--- config.mk ---
export PLATFORM = asap7
export DESIGN_NAME = ppi_port_a_strobed_ctrl
export DESIGN_NICKNAME = d
export VERILOG_FILES = /design/src/rtl/ppi_pkg.sv /design/src/rtl/ppi_sync_edge.sv /design/src/rtl/ppi_port_a_strobed_ctrl.sv
export SDC_FILE = /design/constraint.sdc
export NUM_CORES = 1
export LEC_CHECK = 0
export ABC_AREA = 1
export BUFFER_PORTS_ARGS = -buffer_cell BUFx3_ASAP7_75t_R
export CORE_MARGIN = 1
export CORE_UTILIZATION = 60
export CORNER = TC
export CTS_BUF_LIST = BUFx8_ASAP7_75t_R BUFx16f_ASAP7_75t_R
export CTS_CLUSTER_DIAMETER = 25
export DETAILED_ROUTE_END_ITERATION = 10
export GPL_TIMING_DRIVEN = 0
export PLACE_DENSITY_LB_ADDON = 0.2
export SYNTH_ARGS = -nofsm -noshare
export SYNTH_HDL_FRONTEND = slang
export SYNTH_SLANG_ARGS = --single-unit
--- constraint.sdc ---
# times in ps, capacitances in fF
create_clock -name Clk -period 540 [get_ports Clk]
set_input_delay 54 -clock Clk [delete_from_list [all_inputs] [get_ports Clk]]
set_output_delay 54 -clock Clk [all_outputs]
set_load 10 [all_outputs]
--- src/rtl/ppi_pkg.sv ---
// Shared types for the 8255-style PPI: handshake FSM states and
// the mode encodings also used by the control word register.
package ppi_pkg;

  typedef enum logic [1:0] {
    IN_IDLE,
    IN_CAPT,
    IN_FULL,
    IN_READ
  } in_state_t;

  typedef enum logic [1:0] {
    OUT_IDLE,
    OUT_WRITE,
    OUT_FULL,
    OUT_ACK
  } out_state_t;

  localparam logic [1:0] MODE0 = 2'd0;
  localparam logic [1:0] MODE1 = 2'd1;
  localparam logic [1:0] MODE2 = 2'd2;

endpackage

--- src/rtl/ppi_sync_edge.sv ---
// Pin synchronizer plus registered edge detect for an active-low pin.
// Ports: Clk, Reset, pin_i (async pin) -> level_o, fall_o, rise_o.
module ppi_sync_edge #(
  parameter int SYNC_STAGES = 2
) (
  input  logic Clk,
  input  logic Reset,
  input  logic pin_i,
  output logic level_o,
  output logic fall_o,
  output logic rise_o
);

  logic [SYNC_STAGES-1:0] sync_q;
  logic                   prev_q;

  // Preset to 1 so an idle active-low pin never looks like an edge.
  always_ff @(posedge Clk) begin
    if (Reset) begin
      sync_q <= '1;
      prev_q <= 1'b1;
    end else begin
      sync_q <= {sync_q[SYNC_STAGES-2:0], pin_i};
      prev_q <= sync_q[SYNC_STAGES-1];
    end
  end

  assign level_o = sync_q[SYNC_STAGES-1];
  assign fall_o  = prev_q & ~level_o;
  assign rise_o  = ~prev_q & level_o;

endmodule

--- src/rtl/ppi_port_a_strobed_ctrl.sv ---
// Group A Mode 1 strobed I/O handshake for Port A (IBF/OBF/INTR).
// Ports: bus rd_n/wr_n, PC4 stb_n, PC6 ack_n in; latches + PC3/5/7 out.
module ppi_port_a_strobed_ctrl
  import ppi_pkg::*;
#(
  parameter int DATA_W      = 8,
  parameter int SYNC_STAGES = 2
) (
  input  logic              Clk,
  input  logic              Reset,
  input  logic              mode1_en,
  input  logic              dir_in,
  input  logic              inte,
  input  logic              port_a_sel,
  input  logic              rd_n,
  input  logic              wr_n,
  input  logic              stb_n,
  input  logic              ack_n,
  input  logic [DATA_W-1:0] pa_in,
  input  logic [DATA_W-1:0] db_in,
  output logic [DATA_W-1:0] pa_out,
  output logic              pa_oe,
  output logic [DATA_W-1:0] db_out,
  output logic              ibf,
  output logic              obf_n,
  output logic              intr,
  output logic              ovr
);

  logic rd_fall, rd_rise;
  logic wr_fall, wr_rise;
  logic stb_fall, stb_rise;
  logic ack_fall, ack_rise;

  ppi_sync_edge #(.SYNC_STAGES(SYNC_STAGES)) u_rd (
    .Clk(Clk), .Reset(Reset), .pin_i(rd_n),
    .level_o(), .fall_o(rd_fall), .rise_o(rd_rise)
  );

  ppi_sync_edge #(.SYNC_STAGES(SYNC_STAGES)) u_wr (
    .Clk(Clk), .Reset(Reset), .pin_i(wr_n),
    .level_o(), .fall_o(wr_fall), .rise_o(wr_rise)
  );

  ppi_sync_edge #(.SYNC_STAGES(SYNC_STAGES)) u_stb (
    .Clk(Clk), .Reset(Reset), .pin_i(stb_n),
    .level_o(), .fall_o(stb_fall), .rise_o(stb_rise)
  );

  ppi_sync_edge #(.SYNC_STAGES(SYNC_STAGES)) u_ack (
    .Clk(Clk), .Reset(Reset), .pin_i(ack_n),
    .level_o(), .fall_o(ack_fall), .rise_o(ack_rise)
  );

  // Port A data delayed to line up with the synchronized strobe.
  logic [DATA_W-1:0] pa_dly_q [SYNC_STAGES];

  always_ff @(posedge Clk) begin
    if (Reset) begin
      for (int i = 0; i < SYNC_STAGES; i++) pa_dly_q[i] <= '0;
    end else begin
      pa_dly_q[0] <= pa_in;
      for (int i = 1; i < SYNC_STAGES; i++) pa_dly_q[i] <= pa_dly_q[i-1];
    end
  end

  in_state_t         in_q, in_d;
  out_state_t        out_q, out_d;
  logic [DATA_W-1:0] pa_out_q, pa_out_d;
  logic [DATA_W-1:0] db_out_q, db_out_d;
  logic              ibf_q, ibf_d;
  logic              obf_n_q, obf_n_d;
  logic              intr_q, intr_d;
  logic              ovr_q, ovr_d;
  logic              pa_oe_q;
  logic              mode_q, dir_q;

  logic in_act, out_act, chg;

  assign in_act  = mode1_en & dir_in;
  assign out_act = mode1_en & ~dir_in;
  assign chg     = (mode1_en != mode_q) | (dir_in != dir_q);

  always_comb begin
    in_d     = in_q;
    out_d    = out_q;
    pa_out_d = pa_out_q;
    db_out_d = db_out_q;
    ibf_d    = ibf_q;
    obf_n_d  = obf_n_q;
    intr_d   = intr_q;
    ovr_d    = ovr_q;

    if (chg) begin
      // Mode/direction switch aborts both handshakes; data is kept.
      in_d    = IN_IDLE;
      out_d   = OUT_IDLE;
      ibf_d   = 1'b0;
      ovr_d   = 1'b0;
      intr_d  = 1'b0;
      obf_n_d = 1'b1;
    end else begin
      if (!in_act) begin
        in_d  = IN_IDLE;
        ibf_d = 1'b0;
        ovr_d = 1'b0;
      end else if (stb_fall) begin
        // A new strobe beats everything, including a closing read.
        db_out_d = pa_dly_q[SYNC_STAGES-1];
        ibf_d    = 1'b1;
        if (ibf_q) ovr_d = 1'b1;
        in_d     = IN_CAPT;
      end else begin
        unique case (in_q)
          IN_IDLE: ;
          IN_CAPT: begin
            if (stb_rise) begin
              intr_d = inte;
              in_d   = IN_FULL;
            end
          end
          IN_FULL: begin
            if (rd_fall && port_a_sel) begin
              intr_d = 1'b0;
              in_d   = IN_READ;
            end
          end
          IN_READ: begin
            if (rd_rise && port_a_sel) begin
              ibf_d = 1'b0;
              ovr_d = 1'b0;
              in_d  = IN_IDLE;
            end
          end
        endcase
      end

      if (!out_act) begin
        out_d   = OUT_IDLE;
        obf_n_d = 1'b1;
      end else if (wr_fall && port_a_sel && out_q != OUT_WRITE) begin
        // Writes are taken in IDLE, FULL and ACK alike.
        intr_d = 1'b0;
        out_d  = OUT_WRITE;
      end else begin
        unique case (out_q)
          OUT_IDLE: ;
          OUT_WRITE: begin
            if (wr_rise && port_a_sel) begin
              pa_out_d = db_in;
              obf_n_d  = 1'b0;
              out_d    = OUT_FULL;
            end
          end
          OUT_FULL: begin
            if (ack_fall) begin
              obf_n_d = 1'b1;
              out_d   = OUT_ACK;
            end
          end
          OUT_ACK: begin
            if (ack_rise) begin
              intr_d = inte;
              out_d  = OUT_IDLE;
            end
          end
        endcase
      end

      if (!in_act && !out_act) intr_d = 1'b0;
    end
  end

  always_ff @(posedge Clk) begin
    if (Reset) begin
      in_q     <= IN_IDLE;
      out_q    <= OUT_IDLE;
      pa_out_q <= '0;
      db_out_q <= '0;
      ibf_q    <= 1'b0;
      obf_n_q  <= 1'b1;
      intr_q   <= 1'b0;
      ovr_q    <= 1'b0;
      pa_oe_q  <= 1'b0;
      // Track the live mode so leaving reset is not seen as a change.
      mode_q   <= mode1_en;
      dir_q    <= dir_in;
    end else begin
      in_q     <= in_d;
      out_q    <= out_d;
      pa_out_q <= pa_out_d;
      db_out_q <= db_out_d;
      ibf_q    <= ibf_d;
      obf_n_q  <= obf_n_d;
      intr_q   <= intr_d;
      ovr_q    <= ovr_d;
      pa_oe_q  <= out_act;
      mode_q   <= mode1_en;
      dir_q    <= dir_in;
    end
  end

  assign pa_out = pa_out_q;
  assign db_out = db_out_q;
  assign pa_oe  = pa_oe_q;
  assign ibf    = ibf_q;
  assign obf_n  = obf_n_q;
  assign intr   = intr_q & inte;
  assign ovr    = ovr_q;

endmodule
==> impl_metrics.csv, run 1 <==
group,metric,value,unit
detailed_routing,routed_wl,494,um
worst_setup_path,critical_path.cell_chain,"INVx3 > NOR2x2 > AND3x1 > BUFx3 > BUFx12f > AO21x1 > AOI21x1",
cts,ctsHtreeMaxLevel,2,
cts,holdBufCountCts,0,
power,ir_drop,1724,uV
worst_setup_path,crit_required,576,ps
cells_and_area,layout.nets,340,
detailed_routing,antenna_left,0,
power,p_leak,39.00,nW
global_route,grt_overflow_total,0,
cts,post-cts-setup-buffers,0,
detailed_routing,dr_wl_m3,242,um
detailed_routing,routed-via-count,2112,
yosys,dominantRegCellSynth,"DFFHQNx1",
sta,fin_skew,3.618,ps
detailed_routing,post-route-drc-count,0,
placement,hpwlAfterDp,393.4,um
flow_run,maxCapViolCount,0,
sta,clock.fmax,4253,MHz
yosys,avgSynthCellArea,0.1366,um2
worst_setup_path,critPathMaxStageDelay,69,ps
yosys,synth.top_cell.area_share,44.82,%
worst_setup_path,cp_max_fo,10,
worst_setup_path,crit_slowest_cell,"DFFHQNx1",
detailed_routing,top_layer,"M5",
yosys,synth.most_common_cell,"DFFHQNx1",
cells_and_area,layout-drive-gt1-share,30.16,%
floorplan,dieHeight,9.722,um
floorplan,start_util,61.72,%
cells_and_area,syn2layout_area_growth,19.03,%
global_route,grt_usage,6.735,%
yosys,synth_cell_types,27,
worst_setup_path,cp-end-kind,"register",
detailed_routing,wl_m4,31,um
cts,clkSinkCount,55,
detailed_routing,first_iter_violations,23,
floorplan,rows,28,
yosys,async_flop_share,0,%
yosys,synthTopCellsByArea,"DFFHQNx1 (45%), NAND3x1 (9.0%), AOI21x1 (7.8%)",
sta,hold_viol,0,
floorplan,die_x,9.722,um
cts,clkTransAtPathRegs,19,ps
min_path,hold_class,"primary input to register",
detailed_routing,avgRoutedWirePerCell,1.332,um
cells_and_area,finish.utilization,73.47,%
worst_setup_path,path_class,"register to register",
sta,fin_setup_tns,0,ps
floorplan,ioPinCount,47,
sta,finalSetupViolCount,0,
yosys,synth_commonest_cells,"DFFHQNx1 (55), INVx1 (42), NOR2x1 (25)",
sta,rsz0062_at_grt,"no",
yosys,synth_cells,262,
cts,numCtsBuffers,5,
global_route,grt_first_pass_wirelength,850,um
floorplan,coreArea,57.97,um2
outcome,status,"finished clean",
worst_setup_path,critPathLaunchType,"register",
power,p_per_area,5286,mW/mm2
sta,period_needed,235.1,ps
global_route,grt_pass1_vias,2093,
sta,final_max_slew_viol_count,0,
global_route,grt_max_degree,18,
sta,tightest_slew,74.14,ps
yosys,yosys_warnings,1,
cells_and_area,diodes,0,
sta,finalCritPeriodShare,43.54,%
yosys,synth-seq-area-share,44.82,%
worst_setup_path,critPathArrivalTime,271,ps
sta,max_slew_margin,76.83,%
cts,clkLatencyLatePin,50,ps
cts,postCtsResizedCells,0,
yosys,synth_nets,288,
yosys,yosys.area.top_type,"DFFHQNx1",
placement,place.port_buffers,45,
cts,cts_tree,"built",
placement,routabilityCongestion,0.5931,
floorplan,die-area,94.52,um2
yosys,synth_seq_cells,55,
detailed_routing,wl_m2,197,um
detailed_routing,routed_via_density,5.693,
cts,cts_root_buf,"BUFx8",
cts,cts_buffer_depth,2,
yosys,syn_area,35.78,um2
detailed_routing,firstDrtPassIters,2,
path summary, 6_finish.rpt:
| check | depth (start not counted) | start | endpoint | slack, ps |
|---|---|---|---|---|
| setup / recovery | 7 | u_stb.sync_q[1] | db_out[2] | 305 |
| hold / removal | 1 | dir_in | dir_q | 11 |
| setup reg to reg | 7 | u_stb.sync_q[1] | db_out[2] | 305 |
| hold reg to reg | 1 | u_stb.sync_q[0] | u_stb.sync_q[1] | 46 |
metrics by stage:
| step | area (um2) | worst slack, ps | hold WS (ps) | std cells | power, mW |
|---|---|---|---|---|---|
| 3_3_place_gp | 41.35 | 298.8 | 45.80 | 363 | 0.1504 |
| 4_1_cts | 42.59 | 304.2 | 9.687 | 371 | 0.2269 |
| 6_report | 42.59 | 304.9 | 10.65 | 371 | 0.2251 |
| 5_1_grt | 42.59 | 294.1 | 9.534 | 371 | 0.2302 |
| 2_1_floorplan | 35.78 | 315.4 | 43.39 | 262 | 0.1440 |
| 3_5_place_dp | 41.35 | 298.2 | 46.26 | 363 | 0.1506 |
metal layers:
layer / vias to the layer above / GRT usage, %
M1: 914 / -
M2: 1090 / 14.24
M3: 80 / 13.40
M4: 28 / 2.615
M5: 0 / 2.551
M6: 0 / 0
M7: - / 0
placed cells by master (no fill, tap or decap), drive strengths merged:
cell and count:
OR2 4, OR3 1, NAND3 20, AND3 4
OAI21 17, AOI211 1, NOR3 1, OA22 1
AO21 9, AND4 2, AND2 11, OAI22 1
NAND2 21, AOI21 24, BUF 64, XOR2 2
DFFHQN 55, NOR2 27, INV 50
cell type report:
class                           count  area, um2
Multi-Input combinational cell    146      16.13
Clock buffer                        6      1.050
Buffer                             13      1.371
Fill cell                         297      15.38
Sequential cell                    55      16.04
Clock inverter                      2     0.1895
Timing Repair Buffer               45      3.937
Tap cell                           56      1.633
Inverter                           48      2.245
report_power, final:
group / leakage (nW) / total, mW / internal (mW) / switching (mW)
sequential: 12.2 / 0.124 / 0.122 / 0.00149
clock: 1.66 / 0.0793 / 0.0400 / 0.0393
combinational: 25.2 / 0.0221 / 0.00933 / 0.0127
kinds of logic (layout without fill, tap and decap cells):
| kind of cell | count (synthesis) | after routing | share of synthesized area [%] |
|---|---|---|---|
| compound gates | 53 | 53 | 16.87 |
| xor+xnor | 2 | 2 | 0.8965 |
| buf+inv | 61 | 114 | 10.11 |
| flops | 55 | 55 | 44.82 |
| simple gates | 91 | 91 | 27.30 |
worst max-delay path, delay by kind of cell (launching register included):
kind | cells | cell delay [ps]
buf+inv | 3 | 71
flops | 1 | 69
simple gates | 2 | 44
compound gates | 2 | 36
state kept, by name, indices dropped and copies added (netlist names), 2 cells and up:
signal	flops
db_out	8
u_rd.sync_q	2
u_stb.sync_q	2
out_q	2
pa_out	8
in_q	2
pa_dly_q	16
u_wr.sync_q	2
u_ack.sync_q	2
Power figures use the tool's default switching activity.
==> run 2: changes to the inputs <==
--- a/config.mk
+++ b/config.mk
@@ -8,7 +8,7 @@
 export ABC_AREA = 1
 export BUFFER_PORTS_ARGS = -buffer_cell BUFx3_ASAP7_75t_R
 export CORE_MARGIN = 1
-export CORE_UTILIZATION = 60
+export CORE_UTILIZATION = 56
 export CORNER = TC
 export CTS_BUF_LIST = BUFx8_ASAP7_75t_R BUFx16f_ASAP7_75t_R
 export CTS_CLUSTER_DIAMETER = 25
==> constraint.sdc (replaced) <==
# times in ps, capacitances in fF
create_clock -name Clk -period 217 [get_ports Clk]
set_input_delay 21.7 -clock Clk [delete_from_list [all_inputs] [get_ports Clk]]
set_output_delay 21.7 -clock Clk [all_outputs]
set_load 10 [all_outputs]
==> impl_metrics.csv, run 2 (synthesized netlist as in run 1, its figures left out) <==
group,metric,value,unit
worst_setup_path,r2r_slack,7,ps
detailed_routing,post-route-drc-count,0,
sta,fin_skew,4.354,ps
worst_setup_path,cp_num_buf_inv,2,
floorplan,die_x,9.993,um
cells_and_area,final_common_cell,"DFFHQNx1",
global_route,grt_util_m4,2.958,%
flow_run,maxCapViolCount,0,
power,p_switching,0.1424,mW
placement,place.port_buffers,45,
floorplan,coreArea,62.15,um2
power,ir_drop,4632,uV
floorplan,ioPinCount,47,
global_route,grt_overflow_total,0,
sta,finalSetupViolCount,0,
min_path,holdPathEnd,"pa_dly_q[0][6]",
placement,placed_area,41.42,um2
global_route,grt_first_pass_wirelength,929,um
sta,clock.fmax,4754,MHz
worst_setup_path,cp_max_fo,10,
worst_setup_path,rr_worst_depth,6,
placement,hpwlAfterDp,398.4,um
placement,dp.cells,365,
cells_and_area,layout.nets,372,
cells_and_area,syn2layout_area_growth,27.39,%
power,p_int,0.4354,mW
sta,finalCritPeriodShare,96.94,%
worst_setup_path,cpLargestDelayFamily,"flip-flops",
power,p_seq_share,53.2,%
cts,numCtsBuffers,5,
worst_setup_path,timing.rr.start,"dir_q",
cells_and_area,fill_cells,324,
detailed_routing,antenna_left,0,
power,sw_frac_of_total,24.64,%
min_path,hold_class,"primary input to register",
global_route,use_m3,15.56,%
worst_setup_path,critPathArrivalTime,246,ps
detailed_routing,routed-via-count,2254,
worst_setup_path,critPathMaxStageDelay,53,ps
cells_and_area,stdcell_count,405,
cells_and_area,layout_common_cells,"DFFHQNx1 (54), BUFx3 (51), INVx1 (41), BUFx2 (32), NOR2x1 (25)",
global_route,grt_usage,7.170,%
floorplan,die-area,99.86,um2
worst_setup_path,critical_path.cell_chain,"XOR2x2 > NAND2x1 > INVx2 > BUFx6f > AO21x1 > AOI21x1",
detailed_routing,avgRoutedWirePerCell,1.343,um
cells_and_area,largest_register_ffs,16,
power,p_leak,42.89,nW
sta,period_needed,210.4,ps
sta,max_slew_margin,80.59,%
detailed_routing,firstDrtPassIters,2,
worst_setup_path,cp-end-kind,"register",
worst_setup_path,path_class,"register to register",
sta,hold_viol,0,
cells_and_area,diodes,0,
cells_and_area,regMostFlops,"pa_dly_q",
power,p_comb_share,11.1,%
cts,clkLatencyLatePin,51,ps
power,p_per_area,12680,mW/mm2
worst_setup_path,r2r-end,"db_out[2]",
outcome,status,"finished clean",
cts,cts_tree,"built",
global_route,grt_max_degree,19,
power,p_clk_share,35.7,%
worst_setup_path,critPathLaunchType,"register",
worst_setup_path,crit_required,253,ps
detailed_routing,first_iter_violations,11,
worst_setup_path,crit_slowest_cell,"DFFHQNx1",
cts,clkTransAtPathRegs,22,ps
min_path,worstHoldStart,"pa_in[6]",
detailed_routing,routed_wl,544,um
sta,fin_ws,6.637,ps
global_route,m2_usage,13.67,%
placement,routabilityCongestion,0.5629,
cells_and_area,stdcell_area,45.58,um2
cells_and_area,layout-drive-gt1-share,37.18,%
cts,clkSinkCount,55,
floorplan,dieHeight,9.993,um
cts,ctsHtreeMaxLevel,2,
floorplan,rows,29,
floorplan,start_util,57.56,%
sta,rsz0062_at_grt,"no",
placement,preCtsSetupSlack,-19.90,ps
cts,cts_buffer_depth,2,
global_route,busiest_layer,"M3",
min_path,min_path_cells,3,
global_route,grt_pass1_vias,2236,
sta,tightest_slew,62.10,ps
cts,cts_root_buf,"BUFx8",
detailed_routing,routed_via_density,5.565,
sta,final_max_slew_viol_count,0,
## run 2: worst reg2reg max path, stage delays in order, from the launching register on
cell      delay (ps)
DFFHQNx1          53
XOR2x2            32
NAND2x1           21
INVx2             23
BUFx6f            30
AO21x1            26
AOI21x1           13
## run 2: power by group through the flow
| stage | Sequential (mW) | Clock, mW | Combinational (mW) |
|---|---|---|---|
| 3_3_place_gp | 0.319 | 0 | 0.0546 |
| 2_1_floorplan | 0.319 | 0 | 0.0390 |
| 3_5_place_dp | 0.319 | 0 | 0.0551 |
| 4_1_cts | 0.308 | 0.209 | 0.0641 |
| 6_report | 0.307 | 0.206 | 0.0640 |
| 5_1_grt | 0.307 | 0.217 | 0.0668 |
## run 2: layout make-up
cell class              instances  area [um2]  share of cell area [%]
flip-flops and latches         55       16.05                   35.22
plain buffers                  13       1.429                   3.135
clock inverters                 2      0.4520                  0.9917
clock buffers                   6       1.050                   2.303
inverters                      48       2.274                   4.990
well taps                      58       1.691                   3.711
repair buffers                 77       6.503                   14.27
multi-input cells             146       16.13                   35.38
## run 2: worst max-delay path by stage
stage | to | from | cells after the start | slack (ps)
detailed placement | db_out[2] | u_stb.sync_q[1] | 7 | -20
CTS | pa_out[4] | u_wr.sync_q[1] | 7 | 4
floorplan | db_out[2] | u_stb.sync_q[1] | 7 | -8
global placement | db_out[2] | u_stb.sync_q[1] | 7 | -19
global route | pa_out[4] | u_wr.sync_q[1] | 7 | 0.7
finish | db_out[2] | dir_q | 6 | 7
## run 2: metal layers
metal	wire [um]	share of wire, %
M7	0	0
M6	0	0
M5	20	3.7
M4	40	7.4
M3	276	51
M2	206	38
## run 2: stage by stage
stage               TNS [ps]  utilization [%]  hold slack (ps)  total power [mW]
floorplan             -56.94                -            11.09            0.3581
CTS                        0            72.93            4.477            0.5811
finish                     0            73.33            4.927            0.5778
global route               0            73.33            2.404            0.5916
global placement      -238.2            66.64            32.02            0.3739
detailed placement    -255.0            66.64            32.22            0.3745
## run 2: timing repair
action,4_1_cts,5_1_grt
pin swaps,1,1
resized for setup,1,2
hold endpoints to repair,22,0
hold buffers,24,0
setup buffers,6,2
setup endpoints to repair,16,8
==> run 3: changes to the inputs <==
--- a/config.mk
+++ b/config.mk
@@ -8,7 +8,7 @@
 export ABC_AREA = 1
 export BUFFER_PORTS_ARGS = -buffer_cell BUFx3_ASAP7_75t_R
 export CORE_MARGIN = 1
-export CORE_UTILIZATION = 56
+export CORE_UTILIZATION = 45
 export CORNER = TC
 export CTS_BUF_LIST = BUFx8_ASAP7_75t_R BUFx16f_ASAP7_75t_R
 export CTS_CLUSTER_DIAMETER = 25
==> impl_metrics.csv, run 3 (synthesized netlist as in run 1, its figures left out) <==
group,metric,value,unit
cells_and_area,layout.nets,371,
min_path,worstHoldStart,"pa_in[6]",
detailed_routing,routed-via-count,2258,
floorplan,die-area,119.2,um2
detailed_routing,firstDrtPassIters,2,
global_route,grt_overflow_total,0,
cts,clkLatencyLatePin,50,ps
floorplan,ioPinCount,47,
detailed_routing,routed_wl,545,um
sta,final_max_slew_viol_count,0,
flow_run,maxCapViolCount,0,
cts,cts_tree,"built",
sta,finalCritPeriodShare,96.11,%
detailed_routing,antenna_left,0,
worst_setup_path,r2r_slack,8,ps
worst_setup_path,timing.rr.start,"dir_q",
cts,numCtsBuffers,5,
cells_and_area,layout-drive-gt1-share,36.99,%
placement,hpwlAfterDp,405,um
placement,place.port_buffers,45,
global_route,grt_usage,5.961,%
floorplan,dieHeight,10.92,um
floorplan,coreArea,76.52,um2
placement,placed_area,41.60,um2
min_path,hold_class,"primary input to register",
sta,tightest_slew,63.70,ps
power,p_seq_share,53.0,%
power,totalPowerFinal,0.5812,mW
sta,max_slew_margin,80.09,%
worst_setup_path,critical_path.cell_chain,"XOR2x2 > NAND2x1 > INVx2 > BUFx6f > AO21x1 > AOI21x1",
power,sw_frac_of_total,23.14,%
worst_setup_path,crit_required,253,ps
detailed_routing,dr_wl_m3,261,um
cts,cts_buffer_depth,2,
worst_setup_path,r2r-end,"db_out[0]",
sta,hold_viol,0,
min_path,holdPathEnd,"pa_dly_q[0][6]",
worst_setup_path,critPathLaunchType,"register",
detailed_routing,post-route-drc-count,0,
worst_setup_path,critPathArrivalTime,244,ps
worst_setup_path,cp-end-kind,"register",
cells_and_area,stdcell_area,45.42,um2
worst_setup_path,critPathMaxStageDelay,52,ps
detailed_routing,wl_m2,219,um
cts,clkTransAtPathRegs,21,ps
power,p_switching,0.1345,mW
cells_and_area,syn2layout_area_growth,26.94,%
detailed_routing,first_iter_violations,41,
sta,rsz0062_at_grt,"no",
global_route,grt_pass1_vias,2200,
detailed_routing,avgRoutedWirePerCell,1.329,um
worst_setup_path,crit_slowest_cell,"DFFHQNx1",
power,p_per_area,12800,mW/mm2
worst_setup_path,cp_max_fo,10,
power,p_comb_share,11.0,%
placement,dp.cells,371,
cells_and_area,layout_common_cells,"DFFHQNx1 (54), BUFx3 (51), INVx1 (42), BUFx2 (32), NOR2x1 (25)",
sta,clock.fmax,4795,MHz
cts,ctsHtreeMaxLevel,2,
floorplan,start_util,46.76,%
floorplan,die_x,10.92,um
worst_setup_path,path_class,"register to register",
cells_and_area,diodes,0,
global_route,grt_first_pass_wirelength,935,um
floorplan,rows,32,
detailed_routing,routed_via_density,5.507,
cells_and_area,stdcell_count,410,
min_path,min_path_cells,3,
sta,finalSetupViolCount,0,
power,p_leak,42.54,nW
cells_and_area,final_common_cell,"DFFHQNx1",
detailed_routing,wl_m4,37,um
cts,clkSinkCount,55,
outcome,status,"finished clean",
worst_setup_path,cp_num_buf_inv,2,
power,p_clk_share,36.0,%
power,p_int,0.4466,mW
cts,cts_root_buf,"BUFx8",
cells_and_area,largest_register_ffs,16,
placement,routabilityCongestion,0.5171,
worst_setup_path,cpLargestDelayFamily,"flip-flops",
cells_and_area,regMostFlops,"pa_dly_q",
sta,fin_skew,3.382,ps
sta,period_needed,208.6,ps
worst_setup_path,rr_worst_depth,6,
global_route,grt_max_degree,17,
power,ir_drop,4417,uV
## run 3: cell types whose count changed in the layout (fill, tap and decap cells not counted), sizes merged
cell / previous run / this run
BUF: 96 / 95
INV: 49 / 50
CKINVDC: 1 / 0
## run 3: how the worst max path moves through the flow
stage	from	slack, ps	cells past startpoint	endpoint
after detailed placement	u_stb.sync_q[1]	-19	7	db_out[2]
after CTS	u_stb.sync_q[1]	1	7	db_out[2]
after global routing	u_wr.sync_q[1]	2	7	pa_out[5]
final	dir_q	8	6	db_out[0]
after floorplan	u_stb.sync_q[1]	-8	7	db_out[2]
after global placement	u_stb.sync_q[1]	-19	7	db_out[2]
## run 3: power groups by stage
stage               Sequential (mW)  Clock (mW)  Combinational (mW)
floorplan                     0.319           0              0.0390
global placement              0.319           0              0.0550
detailed placement            0.319           0              0.0552
CTS                           0.308       0.211              0.0639
global route                  0.308       0.220              0.0672
finish                        0.308       0.209              0.0642
## run 3: metrics by stage
stage | util, % | TNS, ps | hold WS (ps) | worst slack, ps
after floorplan | - | -56.94 | 11.09 | -7.562
after global placement | 54.36 | -248.1 | 32.99 | -19.08
after detailed placement | 54.36 | -250.8 | 32.86 | -18.70
after global routing | 59.36 | 0 | 4.654 | 1.615
after CTS | 59.01 | 0 | 5.740 | 1.486
final | 59.36 | 0 | 5.608 | 8.439
## run 3: timing repair
item | CTS | global route
hold endpoints to repair | 22 | 0
hold buffers | 24 | 0
resized for setup | 1 | 3
endpoints found under the setup margin | 16 | 16
setup buffers | 5 | 2
pin swaps | 1 | 0
## run 3: tightest hold or removal path: cells and delay by family
family	cells	cell delay, ps
buffers and inverters	2	30
and+or+nand+nor	1	18
## run 3: layout make-up
class / count / area (um2)
Buffer: 13 / 1.429
Clock buffer: 6 / 1.196
Clock inverter: 2 / 0.1021
Fill cell: 383 / 31.10
Inverter: 48 / 2.274
Multi-Input combinational cell: 146 / 16.14
Sequential cell: 55 / 16.05
Tap cell: 64 / 1.866
Timing Repair Buffer: 76 / 6.357
## run 3: metal layers
layer	vias up	GRT usage, %	share of wire [%]
M1	976	-	-
M2	1172	12.82	40
M3	79	11.55	48
M4	31	2.340	6.8
M5	0	2.500	4.8
M6	0	0	0
M7	-	0	0
